==> config.mk <==
export PLATFORM = asap7
export DESIGN_NAME = siganfu_fire_controller_flat
export DESIGN_NICKNAME = d
export VERILOG_FILES = /design/src/rtl/siganfu_fire_controller_if.sv /design/src/rtl/siganfu_fire_controller.sv /design/src/flat_wrapper.sv
export SDC_FILE = /design/constraint.sdc
export NUM_CORES = 1
export LEC_CHECK = 0
export BUFFER_PORTS_ARGS = -buffer_cell BUFx4_ASAP7_75t_R
export CAP_MARGIN = 20
export CORE_MARGIN = 3
export CORE_UTILIZATION = 55
export CORNER = BC
export DETAILED_ROUTE_END_ITERATION = 16
export GPL_ROUTABILITY_DRIVEN = 1
export PLACE_DENSITY_LB_ADDON = 0.12
export SYNTH_ARGS = -nofsm -noshare
export SYNTH_HDL_FRONTEND = slang
export SYNTH_SLANG_ARGS = --single-unit
==> constraint.sdc <==
# times in ps, capacitances in fF
create_clock -name sysclk -period 580 [get_ports sysclk]
set_input_delay 116 -clock sysclk [delete_from_list [all_inputs] [get_ports sysclk]]
set_output_delay 116 -clock sysclk [all_outputs]
set_load 1 [all_outputs]
==> src/rtl/siganfu_fire_controller_if.sv <==
// Signal bundle between the fire controller and its radar / operator / gun environment.
//   slave  : the fire controller (consumes radar, operator and gun inputs, drives gun controls)
//   master : the environment (drives contact, engagement request and gun feedback)
// Radar/operator in : contact_valid, contact_hostile, track_quality[3:0], engage_req, burst_len[4:0]
// Gun feedback in   : gun_fire_trigger, gun_crit_alert
// Gun controls out  : target_locked, is_enemy, fire_command, firing_mode
// Status out        : ctrl_state[2:0], rounds_fired[7:0], magazines_left[3:0], engage_done,
//                     ammo_empty, abort
interface siganfu_fire_controller_if;
  logic       contact_valid;
  logic       contact_hostile;
  logic [3:0] track_quality;
  logic       engage_req;
  logic [4:0] burst_len;
  logic       gun_fire_trigger;
  logic       gun_crit_alert;
  logic       target_locked;
  logic       is_enemy;
  logic       fire_command;
  logic       firing_mode;
  logic [2:0] ctrl_state;
  logic [7:0] rounds_fired;
  logic [3:0] magazines_left;
  logic       engage_done;
  logic       ammo_empty;
  logic       abort;

  modport master (
    output contact_valid, contact_hostile, track_quality, engage_req, burst_len,
    output gun_fire_trigger, gun_crit_alert,
    input  target_locked, is_enemy, fire_command, firing_mode, ctrl_state, rounds_fired,
    input  magazines_left, engage_done, ammo_empty, abort
  );

  modport slave (
    input  contact_valid, contact_hostile, track_quality, engage_req, burst_len,
    input  gun_fire_trigger, gun_crit_alert,
    output target_locked, is_enemy, fire_command, firing_mode, ctrl_state, rounds_fired,
    output magazines_left, engage_done, ammo_empty, abort
  );
endinterface

==> src/rtl/siganfu_fire_controller.sv <==
// Upstream fire-control unit for the siganfu machine gun.
// Qualifies a radar track into target_locked / is_enemy, sequences single, burst and full-auto
// engagements through fire_command / firing_mode, counts rounds from the gun's fire_trigger,
// tracks magazine reserve and stands down on the gun's criticality alert.
// Ports:
//   sysclk : system clock, rising edge
//   reboot : synchronous active-high reset
//   bus    : siganfu_fire_controller_if.slave (radar, operator, gun feedback in; gun controls
//            and status out). All outputs are registered.
module siganfu_fire_controller #(
  parameter int unsigned LOCK_THRESH   = 8,
  parameter int unsigned LOCK_HOLD     = 3,
  parameter int unsigned MAG_SIZE      = 25,
  parameter int unsigned MAGAZINES     = 4,
  parameter int unsigned REACQ_TIMEOUT = 16
) (
  input logic                      sysclk,
  input logic                      reboot,
  siganfu_fire_controller_if.slave bus
);

  localparam int unsigned LockW  = $clog2(LOCK_HOLD + 1);
  localparam int unsigned TimerW = $clog2(REACQ_TIMEOUT + 1);
  localparam int unsigned MagW   = $clog2(MAG_SIZE + 1);

  typedef enum logic [2:0] {
    StIdle     = 3'd0,
    StEngage   = 3'd1,
    StReacq    = 3'd2,
    StComplete = 3'd3,
    StEmpty    = 3'd4,
    StAbort    = 3'd5
  } state_e;

  state_e            state_q, state_d;
  logic [LockW-1:0]  lock_cnt_q, lock_cnt_d;
  logic [TimerW-1:0] timer_q, timer_d;
  logic [MagW-1:0]   mag_rounds_q, mag_rounds_d;
  logic [4:0]        burst_target_q, burst_target_d;
  logic [7:0]        rounds_q, rounds_d;
  logic [3:0]        mags_q, mags_d;
  logic              empty_q, empty_d;
  logic              trig_q;
  logic              locked_q, enemy_q, fire_q, mode_q, done_q, abort_q;

  logic qualify, trig_edge, target_ok, burst_hit, start;

  // Lock qualification and trigger edge detection.
  always_comb begin
    qualify   = bus.contact_valid && (bus.track_quality >= 4'(LOCK_THRESH));
    trig_edge = bus.gun_fire_trigger && !trig_q;
    if (!qualify) begin
      lock_cnt_d = '0;
    end else if (lock_cnt_q == LockW'(LOCK_HOLD)) begin
      lock_cnt_d = lock_cnt_q;
    end else begin
      lock_cnt_d = lock_cnt_q + LockW'(1);
    end
  end

  // Engagement sequencing; decisions use the registered lock/enemy/ammo view.
  always_comb begin
    target_ok      = locked_q && enemy_q;
    burst_hit      = (burst_target_q != 5'd0) && (rounds_q == {3'b000, burst_target_q});
    state_d        = state_q;
    timer_d        = timer_q;
    burst_target_d = burst_target_q;
    start          = 1'b0;
    case (state_q)
      StIdle: begin
        if (bus.gun_crit_alert) begin
          state_d = StAbort;
        end else if (bus.engage_req && target_ok && !empty_q) begin
          state_d        = StEngage;
          burst_target_d = bus.burst_len;
          start          = 1'b1;
        end
      end
      StEngage: begin
        if (bus.gun_crit_alert) begin
          state_d = StAbort;
        end else if (empty_q) begin
          state_d = StEmpty;
        end else if (burst_hit || !bus.engage_req) begin
          state_d = StComplete;
        end else if (!target_ok) begin
          state_d = StReacq;
          timer_d = '0;
        end
      end
      StReacq: begin
        if (bus.gun_crit_alert) begin
          state_d = StAbort;
        end else if (empty_q) begin
          state_d = StEmpty;
        end else if (target_ok) begin
          state_d = StEngage;
        end else if ((timer_q == TimerW'(REACQ_TIMEOUT)) || !bus.engage_req) begin
          state_d = StComplete;
        end else begin
          timer_d = timer_q + TimerW'(1);
        end
      end
      StComplete: state_d = StIdle;
      StEmpty:    state_d = StEmpty;
      StAbort:    if (!bus.gun_crit_alert) state_d = StIdle;
      default:    state_d = StIdle;
    endcase
  end

  // Round accounting runs in every state so late trigger edges still drain the magazine.
  always_comb begin
    rounds_d     = rounds_q;
    mag_rounds_d = mag_rounds_q;
    mags_d       = mags_q;
    empty_d      = empty_q;
    if (trig_edge) begin
      if (rounds_q != 8'hff) rounds_d = rounds_q + 8'd1;
      if (!empty_q) begin
        if (mag_rounds_q == MagW'(MAG_SIZE - 1)) begin
          if (mags_q != 4'd0) begin
            mags_d       = mags_q - 4'd1;
            mag_rounds_d = '0;
          end else begin
            empty_d      = 1'b1;
            mag_rounds_d = MagW'(MAG_SIZE);
          end
        end else begin
          mag_rounds_d = mag_rounds_q + MagW'(1);
        end
      end
    end
    // A new engagement starts its round count from zero.
    if (start) rounds_d = 8'd0;
  end

  always_ff @(posedge sysclk) begin
    if (reboot) begin
      state_q        <= StIdle;
      lock_cnt_q     <= '0;
      timer_q        <= '0;
      mag_rounds_q   <= '0;
      burst_target_q <= 5'd0;
      rounds_q       <= 8'd0;
      mags_q         <= 4'(MAGAZINES);
      empty_q        <= 1'b0;
      trig_q         <= 1'b0;
      locked_q       <= 1'b0;
      enemy_q        <= 1'b0;
      fire_q         <= 1'b0;
      mode_q         <= 1'b0;
      done_q         <= 1'b0;
      abort_q        <= 1'b0;
    end else begin
      state_q        <= state_d;
      lock_cnt_q     <= lock_cnt_d;
      timer_q        <= timer_d;
      mag_rounds_q   <= mag_rounds_d;
      burst_target_q <= burst_target_d;
      rounds_q       <= rounds_d;
      mags_q         <= mags_d;
      empty_q        <= empty_d;
      trig_q         <= bus.gun_fire_trigger;
      locked_q       <= (lock_cnt_d == LockW'(LOCK_HOLD));
      enemy_q        <= bus.contact_valid && bus.contact_hostile;
      // Outputs follow the state being entered so they change with the state itself.
      fire_q         <= (state_d == StEngage);
      mode_q         <= (state_d == StEngage) && (burst_target_d != 5'd1);
      done_q         <= (state_d == StComplete);
      abort_q        <= (state_d == StAbort);
    end
  end

  assign bus.target_locked  = locked_q;
  assign bus.is_enemy       = enemy_q;
  assign bus.fire_command   = fire_q;
  assign bus.firing_mode    = mode_q;
  assign bus.ctrl_state     = state_q;
  assign bus.rounds_fired   = rounds_q;
  assign bus.magazines_left = mags_q;
  assign bus.engage_done    = done_q;
  assign bus.ammo_empty     = empty_q;
  assign bus.abort          = abort_q;

endmodule
==> src/flat_wrapper.sv <==
// flat-port wrapper written by rule: the top's interface ports become plain ports
module siganfu_fire_controller_flat 
#(
  parameter int unsigned LOCK_THRESH   = 8,
  parameter int unsigned LOCK_HOLD     = 3,
  parameter int unsigned MAG_SIZE      = 25,
  parameter int unsigned MAGAZINES     = 4,
  parameter int unsigned REACQ_TIMEOUT = 16
)
  (sysclk, reboot, bus_contact_valid, bus_contact_hostile, bus_track_quality, bus_engage_req, bus_burst_len, bus_gun_fire_trigger, bus_gun_crit_alert, bus_target_locked, bus_is_enemy, bus_fire_command, bus_firing_mode, bus_ctrl_state, bus_rounds_fired, bus_magazines_left, bus_engage_done, bus_ammo_empty, bus_abort);
  siganfu_fire_controller_if bus_i ();
  input logic sysclk;
  input logic reboot;
  input wire logic [$bits(bus_i.contact_valid)-1:0] bus_contact_valid;
  input wire logic [$bits(bus_i.contact_hostile)-1:0] bus_contact_hostile;
  input wire logic [$bits(bus_i.track_quality)-1:0] bus_track_quality;
  input wire logic [$bits(bus_i.engage_req)-1:0] bus_engage_req;
  input wire logic [$bits(bus_i.burst_len)-1:0] bus_burst_len;
  input wire logic [$bits(bus_i.gun_fire_trigger)-1:0] bus_gun_fire_trigger;
  input wire logic [$bits(bus_i.gun_crit_alert)-1:0] bus_gun_crit_alert;
  output wire logic [$bits(bus_i.target_locked)-1:0] bus_target_locked;
  output wire logic [$bits(bus_i.is_enemy)-1:0] bus_is_enemy;
  output wire logic [$bits(bus_i.fire_command)-1:0] bus_fire_command;
  output wire logic [$bits(bus_i.firing_mode)-1:0] bus_firing_mode;
  output wire logic [$bits(bus_i.ctrl_state)-1:0] bus_ctrl_state;
  output wire logic [$bits(bus_i.rounds_fired)-1:0] bus_rounds_fired;
  output wire logic [$bits(bus_i.magazines_left)-1:0] bus_magazines_left;
  output wire logic [$bits(bus_i.engage_done)-1:0] bus_engage_done;
  output wire logic [$bits(bus_i.ammo_empty)-1:0] bus_ammo_empty;
  output wire logic [$bits(bus_i.abort)-1:0] bus_abort;
  assign bus_i.contact_valid = bus_contact_valid;
  assign bus_i.contact_hostile = bus_contact_hostile;
  assign bus_i.track_quality = bus_track_quality;
  assign bus_i.engage_req = bus_engage_req;
  assign bus_i.burst_len = bus_burst_len;
  assign bus_i.gun_fire_trigger = bus_gun_fire_trigger;
  assign bus_i.gun_crit_alert = bus_gun_crit_alert;
  assign bus_target_locked = bus_i.target_locked;
  assign bus_is_enemy = bus_i.is_enemy;
  assign bus_fire_command = bus_i.fire_command;
  assign bus_firing_mode = bus_i.firing_mode;
  assign bus_ctrl_state = bus_i.ctrl_state;
  assign bus_rounds_fired = bus_i.rounds_fired;
  assign bus_magazines_left = bus_i.magazines_left;
  assign bus_engage_done = bus_i.engage_done;
  assign bus_ammo_empty = bus_i.ammo_empty;
  assign bus_abort = bus_i.abort;
  siganfu_fire_controller #(.LOCK_THRESH(LOCK_THRESH), .LOCK_HOLD(LOCK_HOLD), .MAG_SIZE(MAG_SIZE), .MAGAZINES(MAGAZINES), .REACQ_TIMEOUT(REACQ_TIMEOUT)) u_core (.sysclk(sysclk), .reboot(reboot), .bus(bus_i));
endmodule
==> asap7_excerpts/config.mk <==
# From asap7/config.mk (excerpt)
# The design's config.mk overrides what is set with ?=.
export DONT_USE_CELLS          = *x1p*_ASAP7* *xp*_ASAP7*
export DONT_USE_CELLS          += SDF* ICG*
export MIN_ROUTING_LAYER       ?= M2
export MIN_CLK_ROUTING_LAYER   ?= M4
export MAX_ROUTING_LAYER       ?= M7
==> asap7_excerpts/tech.lef <==
# From asap7/lef/asap7_tech_1x_201209.lef (excerpt)
LAYER M2
  TYPE ROUTING ;
  DIRECTION HORIZONTAL ;
  WIDTH 0.018 ;
  PITCH 0.045 0.036 ;
END M2
LAYER M3
  TYPE ROUTING ;
  DIRECTION VERTICAL ;
  PITCH 0.036 ;
  WIDTH 0.018 ;
END M3
LAYER M4
  TYPE ROUTING ;
  DIRECTION HORIZONTAL ;
  PITCH 0.048 ;
  WIDTH 0.024 ;
END M4
LAYER M5
  TYPE ROUTING ;
  DIRECTION VERTICAL ;
  PITCH 0.048 ;
  WIDTH 0.024 ;
END M5
LAYER M6
  TYPE ROUTING ;
  DIRECTION HORIZONTAL ;
  PITCH 0.064 ;
  WIDTH 0.032 ;
END M6
LAYER M7
  TYPE ROUTING ;
  DIRECTION VERTICAL ;
  PITCH 0.064 ;
  WIDTH 0.032 ;
  TYPE ROUTING ;
  DIRECTION VERTICAL ;
END M7
# From asap7/lef/asap7sc7p5t_28_R_1x_220121a.lef (excerpt)
SITE asap7sc7p5t
  CLASS CORE ;
  SIZE 0.054 BY 0.270 ;
END asap7sc7p5t
==> asap7_excerpts/setRC.tcl <==
# From asap7/setRC.tcl (excerpt)
# kohm/um and fF/um, for estimates until the routed wires are extracted.
set_layer_rc -layer M2 -resistance 4.62311E-02 -capacitance 1.84542E-01
set_layer_rc -layer M3 -resistance 3.63251E-02 -capacitance 1.53955E-01
set_layer_rc -layer M4 -resistance 2.03083E-02 -capacitance 1.89434E-01
set_layer_rc -layer M5 -resistance 1.93005E-02 -capacitance 1.71593E-01
set_layer_rc -layer M6 -resistance 1.18619E-02 -capacitance 1.76146E-01
set_layer_rc -layer M7 -resistance 1.25311E-02 -capacitance 1.47030E-01
set_wire_rc -signal -resistance 3.23151E-02 -capacitance 1.73323E-01
set_wire_rc -clock -resistance 5.13971E-02 -capacitance 1.44549E-01
==> asap7_excerpts/cells.lib <==
/* Excerpt of the cell library that the flow read, with its values unchanged. It holds, for a
   selection of cell families, the type with the most instances after synthesis of run 1. Some cells
   of the worst setup path after synthesis of run 1 are included. Delay tables are given for some
   arcs of that path. Units and nominal conditions, the same in each file, are given once.
   Everything else is left out. */
/* asap7/lib/NLDM/asap7sc7p5t_AO_RVT_FF_nldm_211120.lib.gz */
library (asap7sc7p5t_AO_RVT_FF_nldm_211120) {
  delay_model : table_lookup;
  capacitive_load_unit (1,ff);
  leakage_power_unit : "1pW";
  time_unit : "1ps";
  voltage_unit : "1V";
  nom_temperature : 0;
  nom_voltage : 0.77;
  operating_conditions (PVT_0P77V_0C) {
    process : 1;
    temperature : 0;
    voltage : 0.77;
  }
  lu_table_template (delay_template_7x7_x1) {
    variable_1 : input_net_transition;
    variable_2 : total_output_net_capacitance;
  }
  cell (AO21x1_ASAP7_75t_R) {
    area : 0.08748;
    pin (Y) {
      direction : output;
      function : "(A1 * A2) + (B)";
      max_capacitance : 46.08;
      timing () {
        related_pin : "A1";
        timing_sense : positive_unate;
        timing_type : combinational;
        cell_rise (delay_template_7x7_x1) {
          index_1 ("5, 10, 20, 40, 80, 160, 320");
          index_2 ("0.72, 1.44, 2.88, 5.76, 11.52, 23.04, 46.08");
          values ( \
            "12.3055, 14.5756, 18.6417, 26.3407, 41.4758, 71.6442, 131.91", \
            "13.1817, 15.4555, 19.5162, 27.1924, 42.3259, 72.4991, 132.773", \
            "14.6324, 16.9478, 21.0517, 28.7675, 43.9163, 74.0792, 134.357", \
            "16.6418, 18.9863, 23.1403, 30.9362, 46.1613, 76.3499, 136.627", \
            "19.4189, 21.8306, 26.0481, 33.8641, 49.1102, 79.3977, 139.703", \
            "22.4473, 25.0522, 29.416, 37.2563, 52.5083, 82.8766, 143.398", \
            "24.9463, 27.905, 32.6417, 40.7703, 56.2426, 86.6612, 147.136" \
          );
        }
      }
    }
    pin (A1) {
      direction : input;
      capacitance : 0.620008;
    }
    pin (A2) {
      direction : input;
      capacitance : 0.634173;
    }
    pin (B) {
      direction : input;
      capacitance : 0.634463;
    }
  }
}
/* asap7/lib/NLDM/asap7sc7p5t_INVBUF_RVT_FF_nldm_220122.lib.gz */
library (asap7sc7p5t_INVBUF_RVT_FF_nldm_211120) {
  lu_table_template (delay_template_7x7_x1) {
    variable_1 : input_net_transition;
    variable_2 : total_output_net_capacitance;
  }
  cell (BUFx6f_ASAP7_75t_R) {
    area : 0.1458;
    pin (Y) {
      direction : output;
      function : "A";
      max_capacitance : 184.32;
      timing () {
        related_pin : "A";
        timing_sense : positive_unate;
        timing_type : combinational;
        cell_fall (delay_template_7x7_x1) {
          index_1 ("5, 10, 20, 40, 80, 160, 320");
          index_2 ("2.88, 5.76, 11.52, 23.04, 46.08, 92.16, 184.32");
          values ( \
            "11.6621, 13.293, 16.0337, 20.8956, 30.1405, 48.369, 84.7359", \
            "13.3651, 14.9841, 17.745, 22.5971, 31.841, 50.0699, 86.4332", \
            "16.4406, 18.0847, 20.795, 25.6444, 34.9128, 53.1437, 89.5148", \
            "20.8547, 22.59, 25.426, 30.38, 39.6808, 57.9089, 94.2168", \
            "27.0463, 28.9333, 31.9833, 37.1106, 46.4456, 64.7215, 101.006", \
            "35.7222, 37.8226, 41.1084, 46.4533, 55.8543, 74.0139, 110.301", \
            "48.2373, 50.5824, 54.2681, 60.1279, 69.7688, 87.9994, 124.265" \
          );
        }
      }
    }
    pin (A) {
      direction : input;
      capacitance : 1.33316;
    }
  }
  cell (INVx1_ASAP7_75t_R) {
    area : 0.04374;
    leakage_power () {
      value : 32.6162;
    }
    pin (Y) {
      direction : output;
      function : "!A";
      max_capacitance : 46.08;
    }
    pin (A) {
      direction : input;
      capacitance : 0.683716;
    }
  }
}
/* asap7/lib/NLDM/asap7sc7p5t_SIMPLE_RVT_FF_nldm_211120.lib.gz */
library (asap7sc7p5t_SIMPLE_RVT_FF_nldm_250407) {
  lu_table_template (delay_template_7x7) {
    variable_1 : input_net_transition;
    variable_2 : total_output_net_capacitance;
  }
  cell (AND3x1_ASAP7_75t_R) {
    area : 0.08748;
    cell_leakage_power : 64.4823;
    leakage_power () {
      value : 64.4823;
    }
    pin (Y) {
      direction : output;
      function : "(A * B * C)";
      max_capacitance : 46.08;
    }
    pin (A) {
      direction : input;
      capacitance : 0.653322;
    }
    pin (B) {
      direction : input;
      capacitance : 0.612447;
    }
    pin (C) {
      direction : input;
      capacitance : 0.645417;
    }
  }
  cell (NAND2x1_ASAP7_75t_R) {
    area : 0.08748;
    cell_leakage_power : 73.0228;
    leakage_power () {
      value : 73.0228;
    }
    pin (Y) {
      direction : output;
      function : "(!A) + (!B)";
      max_capacitance : 46.08;
    }
    pin (A) {
      direction : input;
      capacitance : 1.07898;
    }
    pin (B) {
      direction : input;
      capacitance : 1.08055;
    }
  }
  cell (NAND2x2_ASAP7_75t_R) {
    area : 0.1458;
    pin (Y) {
      direction : output;
      function : "(!A) + (!B)";
      max_capacitance : 92.16;
      timing () {
        related_pin : "A";
        timing_sense : negative_unate;
        timing_type : combinational;
        cell_rise (delay_template_7x7) {
          index_1 ("5, 10, 20, 40, 80, 160, 320");
          index_2 ("1.44, 2.88, 5.76, 11.52, 23.04, 46.08, 92.16");
          values ( \
            "7.70223, 9.71987, 13.6363, 21.3366, 36.6264, 67.135, 128.084", \
            "9.34862, 11.3785, 15.3199, 23.0438, 38.3531, 68.8662, 129.848", \
            "12.2252, 14.6549, 18.7669, 26.515, 41.8539, 72.3806, 133.367", \
            "16.3774, 19.5022, 24.8643, 33.517, 48.88, 79.4439, 140.475", \
            "22.4811, 26.5498, 33.5988, 44.9362, 62.9085, 93.5507, 154.657", \
            "31.7285, 37.1278, 46.3945, 61.2255, 84.9883, 121.485, 183.076", \
            "46.8582, 53.7978, 65.5195, 85.1937, 116.415, 164.683, 238.864" \
          );
        }
      }
    }
    pin (A) {
      direction : input;
      capacitance : 2.09909;
    }
    pin (B) {
      direction : input;
      capacitance : 2.22176;
    }
  }
  cell (NOR2x1_ASAP7_75t_R) {
    area : 0.08748;
    cell_leakage_power : 45.8729;
    leakage_power () {
      value : 45.8729;
    }
    pin (Y) {
      direction : output;
      function : "(!A * !B)";
      max_capacitance : 46.08;
    }
    pin (A) {
      direction : input;
      capacitance : 1.08944;
    }
    pin (B) {
      direction : input;
      capacitance : 1.10419;
    }
  }
}
/* asap7/lib/NLDM/asap7sc7p5t_SEQ_RVT_FF_nldm_220123.lib */
library (asap7sc7p5t_SEQ_RVT_FF_nldm_220123) {
  cell (DFFHQNx1_ASAP7_75t_R) {
    area : 0.2916;
    leakage_power () {
      value : 150.698;
    }
    pin (QN) {
      direction : output;
      function : "IQN";
      max_capacitance : 46.08;
    }
    pin (CLK) {
      direction : input;
      capacitance : 0.52201;
    }
    pin (D) {
      direction : input;
      capacitance : 0.62135;
    }
    ff (IQN,IQNN) {
      clocked_on : "CLK";
      next_state : "!D";
    }
  }
}
# Use of the excerpt's cells after synthesis of run 1
[synth_cells_by_type]
columns = ["cell_type", "count", "area_um2"]
rows = [
  ["DFFHQNx1", 40, 11.664],
  ["INVx1", 40, 1.750],
  ["AND3x1", 16, 1.400],
  ["NAND2x1", 12, 1.050],
  ["NOR2x1", 12, 1.050],
  ["AO21x1", 10, 0.875],
  ["BUFx6f", 4, 0.583],
  ["NAND2x2", 2, 0.292],
  ["other types (34)", 117, 13.734],
  ["all cells", 253, 32.397],
]

# Slew, load and delay along the worst setup path after synthesis of run 1
# No wires, ideal clock.
[synth_launch]
path_type = "input to register"
port_arrival_ps = 116.0
[synth_arcs]
columns = ["cell_type", "pins", "edges", "in_slew_ps", "load_fF", "arc_delay_ps", "t_out_ps"]
rows = [
  ["INVx1", "A to Y", "rise to fall", 0.0, 3.45, 9.4, 125.4],
  ["OR5x1", "B to Y", "fall to fall", 17.7, 3.61, 40.6, 166.0],
  ["BUFx6f", "A to Y", "fall to fall", 26.1, 9.22, 21.1, 187.1],
  ["NAND2x2", "A to Y", "fall to rise", 11.8, 0.62, 8.7, 195.8],
  ["AO21x1", "A1 to Y", "rise to rise", 8.4, 0.63, 12.6, 208.4],
  ["AND4x2", "D to Y", "rise to rise", 7.2, 0.62, 24.7, 233.1],
]
[synth_capture]
arrival_ps = 233.1
required_time_ps = 564.6
path_slack_ps = 331.5

==> results.toml, run 1 <==
[final_layout]
antenna_cells = 0
finish.instance_area_sq_um = 36.9
final_cell_mix = "40 x INVx1, 40 x DFFHQNx1, 34 x BUFx4, 16 x AND3x1, 15 x AND2x2"
syn_to_final_growth_pct = 13.8
drive_gt1_share_pct = 31.8
fin_util_pct = 66.4
fillers = 308
multi_input_area_sq_um = 17.6
seqCellArea_sq_um = 11.7
nNetsFinal = 299

[pwr]
power_density_nw_per_um2 = 5050
leakagePower_nw = 23.1
max-vdd-ir-drop_mv = 0.912
total_power_mw = 0.186

[global_route]
overflow = 0
grtUsageTotal_pct = 3.91
grt_pass1_wl_um = 953
grt_max_degree = 27
grt_pass1_vias = 2117

[clock_network]
cts_setup_buffers = 0
cts_tree = "built"
hold_buffers = 0
cts_root_buf = "BUFx2"
cts_sinks = 40
cts_buffer_depth = 2
htree_levels = 2
ctsResizeCount = 0
cts_buffers = 5
clk_pin_slew_ps = 26
clock_latency_ps = 39

[drt]
drt.antenna.violating_nets = 0
wl_m3_um = 263
initialDrtViolationCount = 127
first_pass_iters = 4
routed-via-count = 2223
drt-m2-wl_um = 230
drc = 0
dr_wl_m4_um = 71
wl_per_cell_um = 1.74
totalWireLength_um = 588
top_layer_used = "M5"
via_per_inst = 6.60

[placement]
dpl_cell_area_sq_um = 36.3
gp_congestion = 0.537
numPortBuffers = 34
place_hpwl_um = 471

[synth]
synth_seq_cells = 40
synth_top_area_share_pct = 36.0
syn_nets = 269
synth_warnings = 1
ys_types = 42
ys_dominant_reg_cell = "DFFHQNx1"
synthTopCellsByArea = "DFFHQNx1 36%, INVx1 5.4%, AND3x1 4.3%"
synth_top_area_cell = "DFFHQNx1"
post_synth_instance_area_sq_um = 32.4
syn_avg_cell_area_sq_um = 0.128
syn_inst = 253
synth-async-reset-ratio_pct = 0
synth_seq_area_share_pct = 36.0

[timing]
fmax_ghz = 3.69
max_slew_margin_pct = 58.6
setup_viol = 0
finalHoldViolations = 0
rsz0062_at_grt = "no"
period_minus_slack_ps = 271
fin_crit_sh_pct = 46.7
fin_setup_tns_ps = 0
slew_viol_final = 0
worst_slew_pin_slew_ps = 132
final.setup_skew_ps = 3.29

[job]
maxCapViolCount = 0

[critical_path]
crit_type = "flop to output port"
arrival_ps = 155
cp-end-kind = "output port"
critPathRequiredTime_ps = 464
cp-start-kind = "flop"
worstPathMaxFanout = 9

[floorplan]
die_h_um = 13.7
rows = 27
design.core.area_sq_um = 55.5
fp.dieArea_sq_um = 187
die_w_um = 13.7
start_util_pct = 58.4
ios = 38

[status]
status = "finished clean"

[hold_path]
hp-class = "flop to flop"
==> area by class of cell <==
class                      count  area share, %
sequential                    40           31.6
tap                           54           4.27
multi-input combinational    159           47.7
clock buffer                   7           1.62
inverter                      43           5.38
timing repair buffer          34           9.41
==> final timing paths <==
| path | to | depth (start not counted) | slack, ps | start |
|---|---|---|---|---|
| worst min-delay path | u_core.lock_cnt_q[1] | 1 | 36 | u_core.lock_cnt_q[0] |
| worst max-delay path | bus_ctrl_state[0] | 2 | 309 | u_core.bus.ctrl_state[0] |
| worst min register to register | u_core.lock_cnt_q[1] | 1 | 36 | u_core.lock_cnt_q[0] |
| worst max register to register | u_core.bus.firing_mode | 5 | 352 | u_core.bus.ctrl_state[0] |
==> through the flow <==
stage / setup WS (ps) / hold WS (ps) / std cells
floorplan: 332 / 34.6 / 253
global placement: 289 / 34.9 / 330
detailed placement: 289 / 35.7 / 330
CTS: 311 / 36.5 / 337
global route: 304 / 38.2 / 337
finish: 309 / 36.3 / 337
==> critical path: stages (launching register included) <==
cell      delay (ps)
DFFHQNx1          68
INVx1             22
BUFx4             25
==> where the power goes <==
group	internal (mW)	total (mW)	switching, mW
Clock	0.0200	0.0532	0.0332
Combinational	0.0123	0.0232	0.0109
Sequential	0.106	0.110	0.00396
Total	0.138	0.186	0.0480
==> cell families after synthesis <==
kind of cell | Yosys count | synth area share (%)
AOI/OAI and AO/OA | 50 | 18.8
buffers and inverters | 54 | 9.77
xor gates and xnor gates | 9 | 4.55
DFF | 40 | 36.0
and+or+nand+nor | 100 | 30.9
==> Yosys cell counts, types with 2 or more instances <==
master    instances
XNOR2x2           7
INVx1            40
OR4x1             8
OA21x2            6
BUFx6f            4
AND3x1           16
BUFx3             3
AND4x2            2
NOR2x1           12
NAND3x1           4
AOI211x1          2
AO21x1           10
OAI21x1           5
OA211x2           6
AO221x1           4
AND4x1            5
OR2x2             2
AO32x1            4
NAND2x2           2
AND2x2           15
OR3x1             8
INVx2             2
AND5x1            5
NAND2x1          12
DFFHQNx1         40
AO22x1            2
AOI21x1           6
BUFx2             3
OR5x1             5
==> sequential cells by signal (all words and copies together), names as in the netlist <==
| register | flops |
|---|---|
| u_core.bus.rounds_fired | 8 |
| u_core.burst_target_q | 5 |
| u_core.mag_rounds_q | 5 |
| u_core.timer_q | 5 |
| u_core.bus.magazines_left | 4 |
| u_core.bus.ctrl_state | 3 |
| u_core.lock_cnt_q | 2 |
| u_core.bus.abort | 1 |
| u_core.bus.ammo_empty | 1 |
| u_core.bus.engage_done | 1 |
| u_core.bus.fire_command | 1 |
| u_core.bus.firing_mode | 1 |
| u_core.bus.is_enemy | 1 |
| u_core.bus.target_locked | 1 |
| u_core.trig_q | 1 |
==> metal layers <==
layer	global-route usage (%)	vias up
M7	0	-
M6	0	0
M5	1.47	0
M4	2.31	21
M3	7.24	102
M2	8.11	1165
M1	-	935
(Power assumes the default switching activity.)
==> run 2: changes to the inputs <==
- clock period: 580 -> 250 ps (I/O delays scaled with it)
==> run 2 against run 1 <==
  * Via count up 0.67%
  * Global-route usage about the same
  * Sequential share of layout area down 0.52 points
  * Cell count up 1.2%
  * Sequential cell count unchanged
  * Final area up 1.7%
  * Critical path depth up 4
  * Combinational power up 140%
  * Clock-buffer cell count up 1
  * Worst setup slack worse by 260 ps
  * Largest cell class unchanged
==> results.toml, run 2 (synthesized netlist as in run 1, its figures left out) <==
[critical_path]
worstPathMaxFanout = 10
arrival_ps = 238
cp-start-kind = "flop"
critPathRequiredTime_ps = 283
crit_chain = "NAND2x2, OR5x1, BUFx3, NAND2x1, OR3x1, INVx1"
cp-end-kind = "flop"
slowest_stage = "DFFHQNx1"
crit_type = "flop to flop"
slowest_delay_ps = 64

[pwr]
max-vdd-ir-drop_mv = 2.93
pwr-share-clk_pct = 35.7
power_switching_mw = 0.116
seqPwrFrac_pct = 52.9
switching_share_pct = 24.0
leakagePower_nw = 23.8
power_density_nw_per_um2 = 12800
combPwrFrac_pct = 11.4
intPower_mw = 0.366

[drt]
drt-m2-wl_um = 235
via_per_inst = 6.56
initialDrtViolationCount = 55
wl_per_cell_um = 1.79
dr_wl_m4_um = 78
totalWireLength_um = 610
drt.antenna.violating_nets = 0
wl_m3_um = 274
drc = 0
first_pass_iters = 2
routed-via-count = 2238

[status]
status = "finished clean"

[placement]
dp_slack_ps = 46.2
gp_congestion = 0.547
dp.cells = 333
numPortBuffers = 34
place_hpwl_um = 484

[timing]
final.setup_skew_ps = 4.04
period_minus_slack_ps = 205
max_slew_margin_pct = 72.0
slew_viol_final = 0
fmax_ghz = 4.87
setup_ws_ps = 44.8
hold_ws_ps = 24.0
worst_slew_pin_slew_ps = 89.6
fin_crit_sh_pct = 82.1
setup_viol = 0
finalHoldViolations = 0
fin_setup_tns_ps = 0
rsz0062_at_grt = "no"

[final_layout]
drive_gt1_share_pct = 32.8
largest_reg_flops = 8
stdcell_count = 341
syn_to_final_growth_pct = 15.7
nNetsFinal = 302
fin_util_pct = 67.5
antenna_cells = 0
final_cell_mix = "40 x INVx1, 40 x DFFHQNx1, 34 x BUFx4, 16 x AND3x1, 15 x AND2x2"

[clock_network]
cts_buffer_depth = 2
ctsResizeCount = 0
clock_latency_ps = 40
cts_tree = "built"
htree_levels = 2
cts_sinks = 40
cts_setup_buffers = 0
cts_buffers = 5
hold_buffers = 0
clk_pin_slew_ps = 30
cts_root_buf = "BUFx2"

[global_route]
grt_pass1_vias = 2112
grtUsageTotal_pct = 3.95
overflow = 0
grt_pass1_wl_um = 963
grt_max_degree = 19

[floorplan]
design.core.area_sq_um = 55.5
ios = 38
rows = 27
fp.dieArea_sq_um = 187
start_util_pct = 58.4
die_h_um = 13.7
die_w_um = 13.7

[job]
maxCapViolCount = 0

[hold_path]
hp-class = "input port to flop"
==> run 2: cell types whose count changed in the layout (fill, tap and decap cells not counted), sizes merged <==
cell,previous run,this run
BUF,41,45
==> run 2: path summary, 6_finish.rpt <==
path	startpoint	endpoint	slack, ps	depth (start not counted)
worst max-delay path	u_core.bus.ctrl_state[2]	u_core.bus.rounds_fired[1]	45	6
worst min-delay path	reboot	u_core.bus.magazines_left[1]	24	2
worst max register to register	u_core.bus.ctrl_state[2]	u_core.bus.rounds_fired[1]	45	6
worst min register to register	u_core.lock_cnt_q[0]	u_core.lock_cnt_q[1]	36	1
==> run 2: worst max-delay path, delay by kind of cell, from the launching register on <==
kind	cells	cell delay (ps)
buf+inv	2	32
simple gates	4	98
flops	1	64
==> run 2: power by group through the flow <==
stage / Sequential, mW / Combinational [mW] / Clock [mW]
6_report: 0.255 / 0.0550 / 0.172
5_1_grt: 0.255 / 0.0575 / 0.180
4_1_cts: 0.255 / 0.0554 / 0.173
3_5_place_dp: 0.264 / 0.0552 / 0
3_3_place_gp: 0.264 / 0.0550 / 0
2_1_floorplan: 0.258 / 0.0473 / 0
==> run 2: per-stage QoR <==
step                total power [mW]  instance area [sq um]
finish                         0.481                   37.5
global route                   0.493                   37.5
CTS                            0.483                   37.5
detailed placement             0.320                   36.5
global placement               0.319                   36.5
floorplan                      0.306                   32.4
==> run 2: cell type report <==
| type | instances | area, sq um |
|---|---|---|
| Fill cell | 313 | 18.0 |
| Multi-Input combinational cell | 159 | 17.6 |
| Sequential cell | 40 | 11.7 |
| Timing Repair Buffer | 37 | 3.73 |
| Inverter | 43 | 1.98 |
| Tap cell | 54 | 1.57 |
| Clock buffer | 8 | 0.948 |
==> run 2: layer usage <==
metal | track usage (%) | part of all wire (%) | vias to the layer above
M1 | - | - | 943
M2 | 8.07 | 39 | 1160
M3 | 7.39 | 45 | 112
M4 | 2.56 | 13 | 23
M5 | 1.31 | 3.6 | 0
M6 | 0 | 0 | 0
M7 | 0 | 0 | -
